### src/rtl/gen_reduce_if.sv
// Generator-protocol bundle around gen_reduce: the caller-facing
// start/ready/valid/done/result signals and the child-facing launch/drain
// signals. The slave modport is the reducer's view; master is its environment.
interface gen_reduce_if #(
    parameter int WIDTH = 32
);
    // Caller side
    logic                    _start;
    logic signed [WIDTH-1:0] n;
    logic                    _ready;
    logic                    _valid;
    logic                    _done;
    logic signed [WIDTH-1:0] _out0;
    logic signed [WIDTH-1:0] _out1;
    logic [31:0]             _out2;

    // Child side
    logic                    _child_start;
    logic signed [WIDTH-1:0] _child_n;
    logic                    _child_ready;
    logic                    _child_valid;
    logic                    _child_done;
    logic signed [WIDTH-1:0] _child_out0;
    logic signed [WIDTH-1:0] _child_out1;

    modport slave (
        input  _start, n, _ready,
        input  _child_valid, _child_done, _child_out0, _child_out1,
        output _valid, _done, _out0, _out1, _out2,
        output _child_start, _child_n, _child_ready
    );

    modport master (
        output _start, n, _ready,
        output _child_valid, _child_done, _child_out0, _child_out1,
        input  _valid, _done, _out0, _out1, _out2,
        input  _child_start, _child_n, _child_ready
    );
endinterface

### src/rtl/gen_reduce.sv
// gen_reduce: launches one child generator, drains its (out0, out1) tuple
// stream into a wrapped sum, a signed max and a saturating count, then
// offers the three results to its own caller as a single-tuple generator.
module gen_reduce #(
    parameter int WIDTH = 32
) (
    input  logic        _clock,
    input  logic        _reset,
    gen_reduce_if.slave bus
);

    typedef enum logic [1:0] {
        IDLE,
        LAUNCH,
        DRAIN,
        EMIT
    } state_t;

    // Most negative WIDTH-bit value: the identity element for signed max.
    localparam logic signed [WIDTH-1:0] MAX_INIT = {1'b1, {(WIDTH-1){1'b0}}};

    state_t                  state;
    logic signed [WIDTH-1:0] sum;
    logic signed [WIDTH-1:0] max_val;
    logic [31:0]             count;

    logic                    accept;
    logic signed [WIDTH-1:0] max_next;
    logic [31:0]             count_next;

    // Tuple-accept qualifier and the candidate max/count for the tuple on offer.
    always_comb begin
        // NOTE: every always_comb output is given a default first, so no path
        // through the block can leave it unassigned and infer a latch.
        accept     = (state == DRAIN) && bus._child_ready && bus._child_valid;
        max_next   = max_val;
        count_next = count;
        if ($signed(bus._child_out1) > $signed(max_val)) begin
            max_next = bus._child_out1;
        end
        if (count != 32'hFFFF_FFFF) begin
            count_next = count + 32'd1;
        end
    end

    // Run-control FSM with all outputs registered; start outranks reset.
    always_ff @(posedge _clock) begin
        // NOTE: state and registered outputs use non-blocking assignments so
        // every read in this block sees the pre-edge value, like real flops.
        bus._done <= 1'b0;

        if (bus._start) begin
            // Begin (or abort and restart) a run: the child start pulse and
            // parameter go out on this edge so the child sees them next edge.
            sum              <= '0;
            max_val          <= MAX_INIT;
            count            <= '0;
            bus._valid       <= 1'b0;
            bus._child_start <= 1'b1;
            bus._child_n     <= bus.n;
            bus._child_ready <= 1'b0;
            state            <= LAUNCH;
        end else if (_reset) begin
            sum              <= '0;
            max_val          <= MAX_INIT;
            count            <= '0;
            bus._valid       <= 1'b0;
            bus._out0        <= '0;
            bus._out1        <= '0;
            bus._out2        <= '0;
            bus._child_start <= 1'b0;
            bus._child_n     <= '0;
            bus._child_ready <= 1'b0;
            state            <= IDLE;
        end else begin
            case (state)
                IDLE: begin
                    bus._child_start <= 1'b0;
                    bus._child_ready <= 1'b0;
                end

                LAUNCH: begin
                    // The child samples its start on this edge; it cannot have
                    // produced anything yet, so nothing is sampled here.
                    bus._child_start <= 1'b0;
                    bus._child_ready <= 1'b1;
                    state            <= DRAIN;
                end

                DRAIN: begin
                    bus._child_start <= 1'b0;
                    bus._child_ready <= 1'b1;
                    // A tuple accepted on the done edge still counts.
                    if (accept) begin
                        sum     <= sum + bus._child_out0;
                        max_val <= max_next;
                        count   <= count_next;
                    end
                    if (bus._child_done) begin
                        bus._child_ready <= 1'b0;
                        state            <= EMIT;
                    end
                end

                EMIT: begin
                    if (!bus._valid) begin
                        bus._out0  <= sum;
                        bus._out1  <= max_val;
                        bus._out2  <= count;
                        bus._valid <= 1'b1;
                    end else if (bus._ready) begin
                        bus._valid <= 1'b0;
                        bus._done  <= 1'b1;
                        state      <= IDLE;
                    end
                end

                default: state <= IDLE;
            endcase
        end
    end

endmodule

### src/flat_wrapper.sv
// flat-port wrapper written by rule: the top's interface ports become plain ports
module gen_reduce_flat 
#(
    parameter int WIDTH = 32
)
  (_clock, _reset, bus__start, bus_n, bus__ready, bus__child_valid, bus__child_done, bus__child_out0, bus__child_out1, bus__valid, bus__done, bus__out0, bus__out1, bus__out2, bus__child_start, bus__child_n, bus__child_ready);
  gen_reduce_if #(.WIDTH(WIDTH)) bus_i ();
  input  logic _clock;
  input  logic _reset;
  input wire logic [$bits(bus_i._start)-1:0] bus__start;
  input wire logic [$bits(bus_i.n)-1:0] bus_n;
  input wire logic [$bits(bus_i._ready)-1:0] bus__ready;
  input wire logic [$bits(bus_i._child_valid)-1:0] bus__child_valid;
  input wire logic [$bits(bus_i._child_done)-1:0] bus__child_done;
  input wire logic [$bits(bus_i._child_out0)-1:0] bus__child_out0;
  input wire logic [$bits(bus_i._child_out1)-1:0] bus__child_out1;
  output wire logic [$bits(bus_i._valid)-1:0] bus__valid;
  output wire logic [$bits(bus_i._done)-1:0] bus__done;
  output wire logic [$bits(bus_i._out0)-1:0] bus__out0;
  output wire logic [$bits(bus_i._out1)-1:0] bus__out1;
  output wire logic [$bits(bus_i._out2)-1:0] bus__out2;
  output wire logic [$bits(bus_i._child_start)-1:0] bus__child_start;
  output wire logic [$bits(bus_i._child_n)-1:0] bus__child_n;
  output wire logic [$bits(bus_i._child_ready)-1:0] bus__child_ready;
  assign bus_i._start = bus__start;
  assign bus_i.n = bus_n;
  assign bus_i._ready = bus__ready;
  assign bus_i._child_valid = bus__child_valid;
  assign bus_i._child_done = bus__child_done;
  assign bus_i._child_out0 = bus__child_out0;
  assign bus_i._child_out1 = bus__child_out1;
  assign bus__valid = bus_i._valid;
  assign bus__done = bus_i._done;
  assign bus__out0 = bus_i._out0;
  assign bus__out1 = bus_i._out1;
  assign bus__out2 = bus_i._out2;
  assign bus__child_start = bus_i._child_start;
  assign bus__child_n = bus_i._child_n;
  assign bus__child_ready = bus_i._child_ready;
  gen_reduce #(.WIDTH(WIDTH)) u_core (._clock(_clock), ._reset(_reset), .bus(bus_i));
endmodule
### config.mk
export PLATFORM = asap7
export DESIGN_NAME = gen_reduce_flat
export DESIGN_NICKNAME = d
export VERILOG_FILES = /design/src/rtl/gen_reduce_if.sv /design/src/rtl/gen_reduce.sv /design/src/flat_wrapper.sv
export SDC_FILE = /design/constraint.sdc
export NUM_CORES = 1
export LEC_CHECK = 0
export BUFFER_PORTS_ARGS = -buffer_cell BUFx2_ASAP7_75t_R
export CAP_MARGIN = 20
export CELL_PAD_IN_SITES_DETAIL_PLACEMENT = 1
export CELL_PAD_IN_SITES_GLOBAL_PLACEMENT = 2
export CORE_MARGIN = 0.75
export CORE_UTILIZATION = 34
export CORNER = TC
export DETAILED_ROUTE_END_ITERATION = 6
export PLACE_DENSITY_LB_ADDON = 0.1
export SETUP_SLACK_MARGIN = 10.0
export SLEW_MARGIN = 20
export SYNTH_ARGS = -nofsm -noshare
export SYNTH_HDL_FRONTEND = slang
export SYNTH_SLANG_ARGS = --single-unit
### constraint.sdc
# times in ps, capacitances in fF
create_clock -name _clock -period 475 [get_ports _clock]
set_clock_uncertainty 15 [all_clocks]
set_input_delay 95 -clock _clock [delete_from_list [all_inputs] [get_ports _clock]]
set_output_delay 95 -clock _clock [all_outputs]
set_load 5 [all_outputs]
After elaboration in Yosys (flattened, before gate mapping)
Index checks and enable logic that the tools add are counted.
{"block": "classes", "n_addsub": 2, "n_lt_le_gt_ge": 1, "eq_ne": 11, "muxes": 20, "bitwise": 3, "reduce_logical": 18}
{"cell": "32-bit two-way mux", "count": 8}
{"cell": "32-bit by 1-bit adder with 32-bit output (second input constant)", "count": 1}
{"cell": "32-bit adder", "count": 1}
{"cell": "32-bit > comparator", "count": 1}
{"cell": "32-bit != test (second input constant)", "count": 1}
{"cell": "3-bit AND reduction", "count": 3}
{"cell": "4-bit AND reduction", "count": 2}
{"cell": "1-bit two-way mux", "count": 7}
{"cell": "2-bit two-way mux", "count": 3}
{"cell": "2-bit != test (second input constant)", "count": 3}
{"cell": "3-bit != test (second input constant)", "count": 2}
{"cell": "2-bit case mux with 3 select lines", "count": 1}
{"cell": "2-bit nonzero test", "count": 3}
{"cell": "3-bit nonzero test", "count": 2}
{"cell": "2-bit equality test (second input constant)", "count": 2}
{"cell": "4-bit nonzero test", "count": 1}
{"cell": "4-bit OR reduction", "count": 1}
{"cell": "3-bit by 2-bit != test with 1-bit output (second input constant)", "count": 1}
{"cell": "1-bit inverter", "count": 3}
{"cell": "1-bit case mux with 3 select lines", "count": 1}
{"cell": "3-bit OR reduction", "count": 1}
{"cell": "2-bit by 1-bit equality test with 1-bit output (second input constant)", "count": 1}
{"cell": "1-bit logical AND", "count": 2}
{"cell": "2-bit zero test", "count": 1}
{"cell": "other kinds (3)", "count": 3}
{"block": "word_totals", "register_bits": 230, "input_bits": 102}

Longest topological paths before layout
Gate-level depths: netlist of run 1.
{"block": "depth", "depth_word": 4, "depth_mapped": 14, "mapped_depth_nobuf": 14}

Worst setup path after synthesis of run 1
OpenSTA, ideal clock, no wires.
{"block": "synth_path", "path_kind": "flip-flop to flip-flop", "start": "register u_core.count[0]", "end": "register u_core.count[29]", "setup_time_ps": 17.2, "arrival_time_ps": 469.9, "t_required_ps": 442.8, "setup_slack_ps": -27.1, "stages_incl_launch_ff": 11, "period_less_slack_ps": 502.1, "path_cell_list": "DFFHQNx1 -> OR3x1 -> OR4x1 -> OR4x1 -> OR5x1 -> OR3x1 -> OR3x1 -> OR3x1 -> OR3x1 -> XOR2x2 -> AND2x2"}
{"block": "synth_via", "elab_chain_cells": 2, "word_cells_on_any_way": 3, "classes_between": "1 x add/sub; 1 x eq/ne; 1 x reduce/logical"}
{"item": "start: declaration", "line_no": "gen_reduce.sv:25", "source": "logic [31:0] count;"}
{"item": "start signal: assignment", "line_no": "gen_reduce.sv:97", "source": "count <= count_next;"}
{"item": "branches (longest 2 deep; another with 32-bit by 1-bit adder with 32-bit output)"}
Several ways; the timed one is not identified.
A chain may end at the register's enable or synchronous reset.

Worst setup path in the final report of run 1
{"block": "layout_path", "start": "register u_core.count[4]", "end": "register u_core.count[29]"}
Same word-level chain as after synthesis.

==> summary.txt, run 1 <==
Area share of the largest cell type after synthesis - 40.3%
Maximum VDD drop - 5530 µV
GR Overflow Total - 0
Hold Crit Class - in2reg
Gr usage total - 8.08%
Final Hold Viols - 0
Leading area contributor after synthesis - DFFHQNx1
Vias - 11500
Overall power - 1.14 mW
Max Fclk - 2210 MHz
Cells after synthesis - 1225
First-pass GRT wire length - 5870 µm
Die Y - 23.6 µm
Synthesized cell area - 166 µm²
Nets - 1565
Setup_tns - 0 ps
DP Cell Count - 1603
Io pins - 234
Reg-to-reg slack, setup - 24 ps
Buf/Inv on CP - 0
Final setup viols - 0
Die Width - 23.6 µm
CTS root buffer - BUFx8
Most frequent cell after synthesis - DFFHQNx1
CP required - 530 ps
Placer Congestion - 0.541
DR DRC count - 0
Worst-path cell chain - OR3x1 > OR4x1 > OR4x1 > OR5x1 > OR3x1 > OR3x1 > OR3x1 > OR3x1 > XOR2x2 > AND2x2
Cell mode on critical path - OR3x1
M3 wire length - 1690 µm
Sequential area share after synthesis - 40.3%
Status - complete, no violations
Crit end category - register
Tcrit/Tclk final - 95.0%
Startpoint class of the critical path - register
Largest net degree at the start of global routing - 90
CTS Hold Buffers Added - 0
M2 WL - 1680 µm
Dominant synthesized flop cell - DFFHQNx1
Num rows - 81
Power share of the combinational group - 9.6%
Clock share of power - 39.4%
Starting DRT DRC Count - 169
Internal power - 0.874 mW
H-tree Lvls - 1
TritonRoute pass-1 iters - 3
Mean Syn Cell Area - 0.136 µm²
Starting Density - 34.5%
Final slew viol count - 0
Placed Area - 188 µm²
Net Switching - 0.271 mW
CP max FO - 4
Final HPWL DP - 2840 µm
CTS tree - done
CTS resizes - 0
FF+latch area - 67.1 µm²
Dominant cells by area after synthesis - DFFHQNx1 40%, OAI22x1 8.4%, XNOR2x2 5.3%
CORE AREA - 483 µm²
Slowest stage delay, CP - 54 ps
Vias in the first global route - 11100
Max-Cap Viols - 0
Number of vias per cell - 7.06
Slew @ Worst Pin - 175 ps
Routed wire length on M4 - 260 µm
CTS Sinks - 230
Post-Layout Cell Count - 1632
Cell family with most CP delay - simple AND/OR/NAND/NOR gates
Antenna cells - 0
Leak Pwr - 185 nW
Final Critical Period - 451 ps
Yosys cell types - 34
Critical-path top delay cell - DFFHQNx1
Post-synth top cells - 230 x DFFHQNx1, 181 x INVx1, 96 x OAI22x1
Clock Latency Late Sink - 85 ps
DRT antenna net count - 0
Final instance area - 194 µm²
Die area - 558 µm²
I/O Buffers - 233
Sequential Power Share - 51.1%
Routed len/inst - 2.31 µm
Yosys warns - 1
Reg clk slew, reported paths - 17 ps
Sw Ratio - 23.6%
Fraction of layout cells with a size suffix above 1 - 42.2%
CTS Buffer Depth - 3
Area of the multi-input gates - 87.0 µm²
# fillers - 2931
Layout area overhead - 16.6%
RSZ-0062 raised after global routing - no
Total wire length - 3770 µm
CTS buffer count - 15
Post-synth ARST share - 0%
Crit Path Class - reg2reg
Relative slew slack - 45.3%
WP data arrival - 507 ps
FF+latch count, synth - 230
PwrDens - 5890 mW/mm²
Syn Nets - 1328
-- placed cells by master, fill, tap and decap left out, types with 15 or more instances in the layout --
| cell | count |
|---|---|
| XOR2x2 | 38 |
| AND2x2 | 75 |
| MAJx2 | 41 |
| DFFHQNx1 | 230 |
| AND4x1 | 15 |
| OA211x2 | 51 |
| INVx1 | 181 |
| NAND2x1 | 78 |
| BUFx2 | 237 |
| AND3x1 | 57 |
| XNOR2x2 | 55 |
| AO21x1 | 39 |
| BUFx3 | 39 |
| AOI21x1 | 20 |
| OR2x2 | 27 |
| OA21x2 | 24 |
| OAI22x1 | 96 |
| AO22x1 | 39 |
| OR3x1 | 27 |
-- stage by stage --
step	util [%]	setup WS [ps]	hold WS, ps
after floorplan	-	-16.3	35.9
after global placement	38.9	-10.3	37.0
after detailed placement	38.9	-11.3	37.3
after CTS	40.2	10.0	11.5
after global routing	40.2	9.64	10.5
final	40.2	23.5	15.7
-- area by class of cell --
type	count	area share, %
Multi-Input combinational cell	753	44.8
Sequential cell	230	34.5
Timing Repair Buffer	281	11.2
Inverter	181	4.08
Clock buffer	24	2.91
Tap cell	162	2.43
Clock inverter	1	0.0375
-- metal layers --
layer / global-route usage [%] / share of wire [%] / vias to the layer above
M1: - / - / 4639
M2: 19.5 / 45 / 6337
M3: 15.5 / 45 / 420
M4: 2.58 / 6.9 / 133
M5: 1.89 / 3.8 / 0
M6: 0 / 0 / 0
M7: 0 / 0 / -
-- kinds of logic (layout without fill, tap and decap cells) --
logic type | Yosys count | count (layout) | synth area share [%]
DFF | 230 | 230 | 40.3
adders and majority gates | 42 | 42 | 3.35
buffers and inverters | 242 | 487 | 7.43
AOI/OAI and AO/OA | 306 | 306 | 23.2
xor gates and xnor gates | 93 | 93 | 8.96
and+or+nand+nor | 312 | 312 | 16.8
-- repair_timing --
item / in CTS / in global routing
pin swaps: 3 / 2
endpoints found under the setup margin: 1 / 3
setup buffers: 2 / 2
-- worst reg2reg max path, stage by stage (launching register included) --
cell and delay (ps):
DFFHQNx1 54, OR3x1 37, OR4x1 44, OR4x1 43, OR5x1 51, OR3x1 37, OR3x1 35, OR3x1 33
OR3x1 35, XOR2x2 35, AND2x2 19
-- flip-flops by register name (all words and copies together) (netlist names) --
name	cells
u_core.max_val	32
u_core.bus._valid	1
u_core.bus._child_n	32
u_core.bus._done	1
u_core.count	32
u_core.bus._child_ready	1
u_core.bus._child_start	1
u_core.bus._out0	32
u_core.bus._out2	32
u_core.sum	32
u_core.state	2
u_core.bus._out1	32
-- worst paths after layout --
| path | startpoint | end | depth (start not counted) |
|---|---|---|---|
| hold reg to reg | u_core.sum[1] | u_core.bus._out0[1] | 1 |
| hold / removal | bus__ready | u_core.bus._done | 2 |
| setup reg to reg | u_core.count[4] | u_core.count[29] | 10 |
| setup / recovery | u_core.count[4] | u_core.count[29] | 10 |
-- power groups by stage --
stage	registers, mW	clock network (mW)	logic, mW
2_1_floorplan	0.602	0	0.0746
3_3_place_gp	0.603	0	0.110
3_5_place_dp	0.603	0	0.111
4_1_cts	0.585	0.461	0.111
5_1_grt	0.583	0.478	0.115
6_report	0.584	0.451	0.109
(Power assumes the default switching activity.)
==> run 2: changes to the inputs <==
ABC_AREA = 1   (was not set)
CORE_MARGIN = 1   (was 0.75)
CORE_UTILIZATION = 33   (was 34)
==> run 2 against run 1 <==
  * The flow now finishes with violations (slew limit)
  * Synthesized cell count rose by 29%
  * Via count rose by 15%
  * Largest power group unchanged
  * Routed wire length up 23%
  * First-iteration DRC count up 31%
  * Worst setup slack better by 17 ps
==> summary.txt, run 2 <==
Status - complete, but fails checks
Violated checks - slew limit
Final Critical Period - 434 ps (-17.1 ps)
Vias - 13300 (+15%)
Setup_tns - 0 ps (unchanged)
Starting DRT DRC Count - 222 (+31%)
Syn Nets - 1681 (+27%)
Max-Cap Viols - 0 (unchanged)
H-tree Lvls - 1 (unchanged)
DRT antenna net count - 0 (unchanged)
Num rows - 88 (+8.6%)
Maximum VDD drop - 2480 µV (-55%)
PwrDens - 5600 mW/mm² (-5.0%)
Final Hold Viols - 0 (unchanged)
Die Y - 26.0 µm (+9.9%)
Most frequent cell after synthesis - INVx1
Starting Density - 33.4% (-1.1 points)
CTS root buffer - BUFx8
Max Fclk - 2300 MHz (+3.9%)
Largest net degree at the start of global routing - 196 (+120%)
GR Overflow Total - 0 (unchanged)
RSZ-0062 raised after global routing - no
Post-CTS Setup Inserts - 0 (-2)
Nets - 1882 (+20%)
Final slew viol count - 74 (+74)
Most common cell after layout, fill and taps aside - INVx1
Area share of the largest cell type after synthesis - 35.4% (-4.9 points)
Io pins - 234 (unchanged)
Hold Crit Class - in2reg
Layout area overhead - 13.8%
Gr usage total - 8.17% (+0.095 points)
Sequential area share after synthesis - 35.4% (-4.9 points)
Clock Latency Late Sink - 87 ps (about the same)
CTS tree - done
Startpoint class of the critical path - input pin
Final core utilization - 38.0% (-2.3 points)
I/O Buffers - 233 (unchanged)
WP data arrival - 492 ps (-15 ps)
Yosys warns - 1 (unchanged)
First-pass GRT wire length - 7080 µm (+21%)
Relative slew slack - -37.4% (-83 points)
Fraction of layout cells with a size suffix above 1 - 29.0% (-13 points)
CTS resizes - 0 (unchanged)
Most frequent cells in the layout - 345 x INVx1, 233 x BUFx2, 230 x DFFHQNx1
Mean Syn Cell Area - 0.120 µm² (-12%)
Die area - 674 µm² (+21%)
Leak Pwr - 194 nW (+4.8%)
CTS Sinks - 230 (unchanged)
Slew @ Worst Pin - 440 ps (+264 ps)
FF+latch count, synth - 230 (unchanged)
Leading area contributor after synthesis - DFFHQNx1
Synthesized cell area - 190 µm² (+14%)
Tcrit/Tclk final - 91.4% (-3.6 points)
Dominant synthesized flop cell - DFFHQNx1
CTS Buffer Depth - 3 (unchanged)
Yosys cell types - 40 (+18%)
Antenna cells - 0 (unchanged)
CTS buffer count - 16 (+1)
Total wire length - 4660 µm (+23%)
Crit end category - register
Die Width - 26.0 µm (+9.9%)
Final HPWL DP - 3510 µm (+24%)
DR DRC count - 0 (unchanged)
CP max FO - 195 (+191)
Dominant cells by area after synthesis - DFFHQNx1 35%, INVx1 8.0%, NOR2x1 8.0%
Post-synth top cells - 347 x INVx1, 230 x DFFHQNx1, 173 x NOR2x1
Post-synth ARST share - 0% (unchanged)
Reg clk slew, reported paths - 17 ps (about the same)
Final setup viols - 0 (unchanged)
Placer Congestion - 0.548 (+1.2%)
TritonRoute pass-1 iters - 4 (+1)
Vias in the first global route - 13000 (+17%)
Number of vias per cell - 6.76 (-4.3%)
CORE AREA - 568 µm² (+18%)
Crit Path Class - in2reg
CTS Hold Buffers Added - 0 (unchanged)
Routed len/inst - 2.37 µm (+2.5%)
Cells after synthesis - 1578 (+29%)
CP required - 532 ps (+2 ps)
run 2: cell count changes after synthesis, sizes merged, moves of 30 or more:
| cell | before | now |
|---|---|---|
| NAND2 | 78 | 119 |
| AO32 | 5 | 96 |
| INV | 181 | 349 |
| AND3 | 57 | 11 |
| OAI21 | 13 | 93 |
| OAI22 | 96 | 1 |
| OA21 | 24 | 54 |
| MAJ | 41 | 8 |
| NOR2 | 14 | 182 |
| AOI21 | 20 | 98 |
| OA211 | 51 | 3 |
run 2: area by class of cell:
class,instances,area (µm²)
fill,3551,353
multi-input combinational,934,102
sequential,230,67.1
timing repair buffer,248,19.5
inverter,349,15.3
clock buffer,25,6.21
tap,176,5.13
clock inverter,2,0.394
run 2: logic make-up after synthesis:
logic type	synth area share (%)
compound gates	25.6
xor+xnor	7.45
fa+ha+maj	0.661
buf+inv	10.8
flops	35.4
simple gates	20.1
run 2: critical path: stages:
cell and delay [ps]:
BUFx2 37, NOR2x1 35, BUFx24 47, OA211x2 137
run 2: power by group:
group	leakage (nW)	internal (mW)	switching [mW]
registers	50.6	0.582	0.00252
clock network	9.70	0.271	0.219
logic	134	0.0528	0.0800
run 2: layer usage:
layer | up-vias | part of all wire, % | global-route usage [%] | wire length, µm
M1 | 5446 | - | - | -
M2 | 7285 | 44 | 19.0 | 2030
M3 | 410 | 46 | 16.5 | 2160
M4 | 134 | 6.4 | 2.25 | 299
M5 | 4 | 3.6 | 1.95 | 167
M6 | 0 | 0 | 0 | 0
M7 | - | 0 | 0 | 0
run 2: metrics by stage:
| stage | area [µm²] | setup slack [ps] | hold WS [ps] | power (mW) | cells |
|---|---|---|---|---|---|
| finish | 216 | 40.6 | 14.2 | 1.21 | 1964 |
| global route | 216 | 62.5 | 6.78 | 1.24 | 1964 |
| CTS | 215 | 79.5 | 8.42 | 1.22 | 1961 |
| detailed placement | 208 | 61.0 | 41.9 | 0.735 | 1934 |
| global placement | 208 | 65.9 | 41.4 | 0.735 | 1934 |
| floorplan | 190 | 102 | 39.6 | 0.697 | 1578 |
run 2: final timing paths:
| kind | startpoint | endpoint | slack (ps) | cells past startpoint |
|---|---|---|---|---|
| max | bus__start | u_core.bus._valid | 41 | 4 |
| max reg2reg | u_core.count[1] | u_core.count[0] | 81 | 11 |
| min | bus_n[7] | u_core.bus._child_n[7] | 14 | 2 |
| min reg2reg | u_core.count[24] | u_core.count[24] | 41 | 1 |
==> run 3: changes to the inputs <==
CORE_MARGIN = 1.2   (was 1)
HOLD_SLACK_MARGIN = 10.0   (was not set)
==> run 3 against run 2 <==
  * The flow still finishes with violations (slew limit)
  * Clock-buffer cell count is 6 lower
  * Sequential power hardly changed
  * First-iteration DRC count is 13% lower
  * Combinational power hardly changed
==> summary.txt, run 3 (synthesized netlist as in run 2, its figures left out) <==
CP required - 536 ps (+4 ps)
TritonRoute pass-1 iters - 4 (unchanged)
Post-CTS Setup Inserts - 0 (unchanged)
I/O Buffers - 233 (unchanged)
Final Critical Period - 391 ps (-43.8 ps)
Io pins - 234 (unchanged)
Pre-CTS setup slack - 56.2 ps (-4.84 ps)
Routed len/inst - 2.39 µm (+0.86%)
Die area - 695 µm² (+3.1%)
Setup_tns - 0 ps (unchanged)
Hold Crit Class - in2reg
CORE AREA - 568 µm² (unchanged)
Maximum VDD drop - 3220 µV (+30%)
Crit end category - register
RSZ-0062 raised after global routing - no
Clock Latency Late Sink - 87 ps (about the same)
Worst hold slack - 16.1 ps (+1.92 ps)
PwrDens - 5530 mW/mm² (-1.1%)
Slowest stage delay, CP - 72 ps (-65 ps)
CTS resizes - 0 (unchanged)
Critical-path top delay cell - DFFHQNx1
WP data arrival - 451 ps (-40 ps)
Most frequent cells in the layout - 345 x INVx1, 256 x BUFx2, 230 x DFFHQNx1
CTS buffer count - 16 (unchanged)
Relative slew slack - -4.77% (+33 points)
Final slew viol count - 21 (-72%)
Fraction of layout cells with a size suffix above 1 - 29.9% (+0.90 points)
Slew @ Worst Pin - 335 ps (-104 ps)
Crit Path Class - reg2reg
Die Y - 26.4 µm (+1.5%)
Startpoint class of the critical path - register
Area of the multi-input gates - 102 µm² (unchanged)
Num rows - 88 (unchanged)
Max-Cap Viols - 0 (unchanged)
Placer Congestion - 0.554 (+1.2%)
DRT antenna net count - 0 (unchanged)
CP max FO - 17 (-91%)
Final setup viols - 0 (unchanged)
CTS tree - done
Antenna cells - 0 (unchanged)
CTS root buffer - BUFx8
Starting DRT DRC Count - 194 (-13%)
Vias - 13500 (+1.6%)
Leak Pwr - 195 nW (+0.21%)
Gr usage total - 8.05% (-0.12 points)
Worst-path cell chain - NOR2x2 > NAND2x2 > NOR2x2 > INVx3 > NOR2x2 > NAND3x2 > NOR3x2 > NAND2x2 > NAND2x2 > XOR2x2 > NOR2x1
Status - complete, but fails checks
Number of vias per cell - 6.79 (+0.47%)
Setup slack after layout - 84.4 ps (+43.8 ps)
Layout area overhead - 14.4%
CTS Buffer Depth - 3 (unchanged)
Total wire length - 4750 µm (+2.0%)
FF+latch area - 67.1 µm² (unchanged)
DP Cell Count - 1934 (unchanged)
Post-Layout Cell Count - 1987 (+1.2%)
GR Overflow Total - 0 (unchanged)
Final HPWL DP - 3560 µm (+1.5%)
DR DRC count - 0 (unchanged)
Nets - 1904 (+1.2%)
# fillers - 3555 (+0.11%)
Final Hold Viols - 0 (unchanged)
Max Fclk - 2560 MHz (+11%)
Die Width - 26.4 µm (+1.5%)
CTS Sinks - 230 (unchanged)
Overall power - 1.20 mW (-0.59%)
Reg clk slew, reported paths - 16 ps (about the same)
Vias in the first global route - 12900 (-0.60%)
H-tree Lvls - 1 (unchanged)
Starting Density - 33.4% (unchanged)
First-pass GRT wire length - 7220 µm (+2.0%)
Violated checks - slew limit
Tcrit/Tclk final - 82.2% (-9.2 points)
Largest net degree at the start of global routing - 196 (unchanged)
Most common cell after layout, fill and taps aside - INVx1
run 3: repair_timing:
item	4_1_cts	5_1_grt
hold buffers	19	4
setup endpoints to repair	0	0
endpoints found under the hold margin	19	4
run 3: cell type report:
cell class	count	share of cell area, %
Sequential cell	230	30.9
Multi-Input combinational cell	934	47.0
Clock inverter	9	0.450
Tap cell	176	2.37
Inverter	349	7.07
Clock buffer	19	2.50
Timing Repair Buffer	270	9.65
run 3: power by group:
part / leakage, nW / internal (mW) / switching (mW) / total (mW)
logic: 135 / 0.0553 / 0.0811 / 0.136
clock network: 9.38 / 0.250 / 0.230 / 0.481
registers: 50.6 / 0.581 / 0.00258 / 0.583
run 3: metal layers:
layer  vias up  routed length, µm  global-route usage [%]
M1        5491                  -                       -
M2        7458               2110                    19.1
M3         421               2160                    15.7
M4         127                317                    2.54
M5           0                161                    1.99
M6           0                  0                       0
M7           -                  0                       0
run 3: worst max-delay path: cells and delay by family (launching register included):
kind	cells	cell delay, ps
simple gates	9	227
flops	1	72
buf+inv	1	14
xor+xnor	1	44
run 3: per-stage QoR:
step / utilization (%) / cell area, µm²
4_1_cts: 38.0 / 216
3_3_place_gp: 36.6 / 208
5_1_grt: 38.2 / 217
6_report: 38.2 / 217
3_5_place_dp: 36.6 / 208
2_1_floorplan: - / 190
run 3: final timing paths:
path | slack, ps | from | cells past startpoint | end
worst min-delay path | 16 | bus_n[26] | 2 | u_core.bus._child_n[26]
worst min register to register | 42 | u_core.count[24] | 1 | u_core.count[24]
worst max register to register | 84 | u_core.count[1] | 11 | u_core.count[0]
worst max-delay path | 84 | u_core.count[1] | 11 | u_core.count[0]
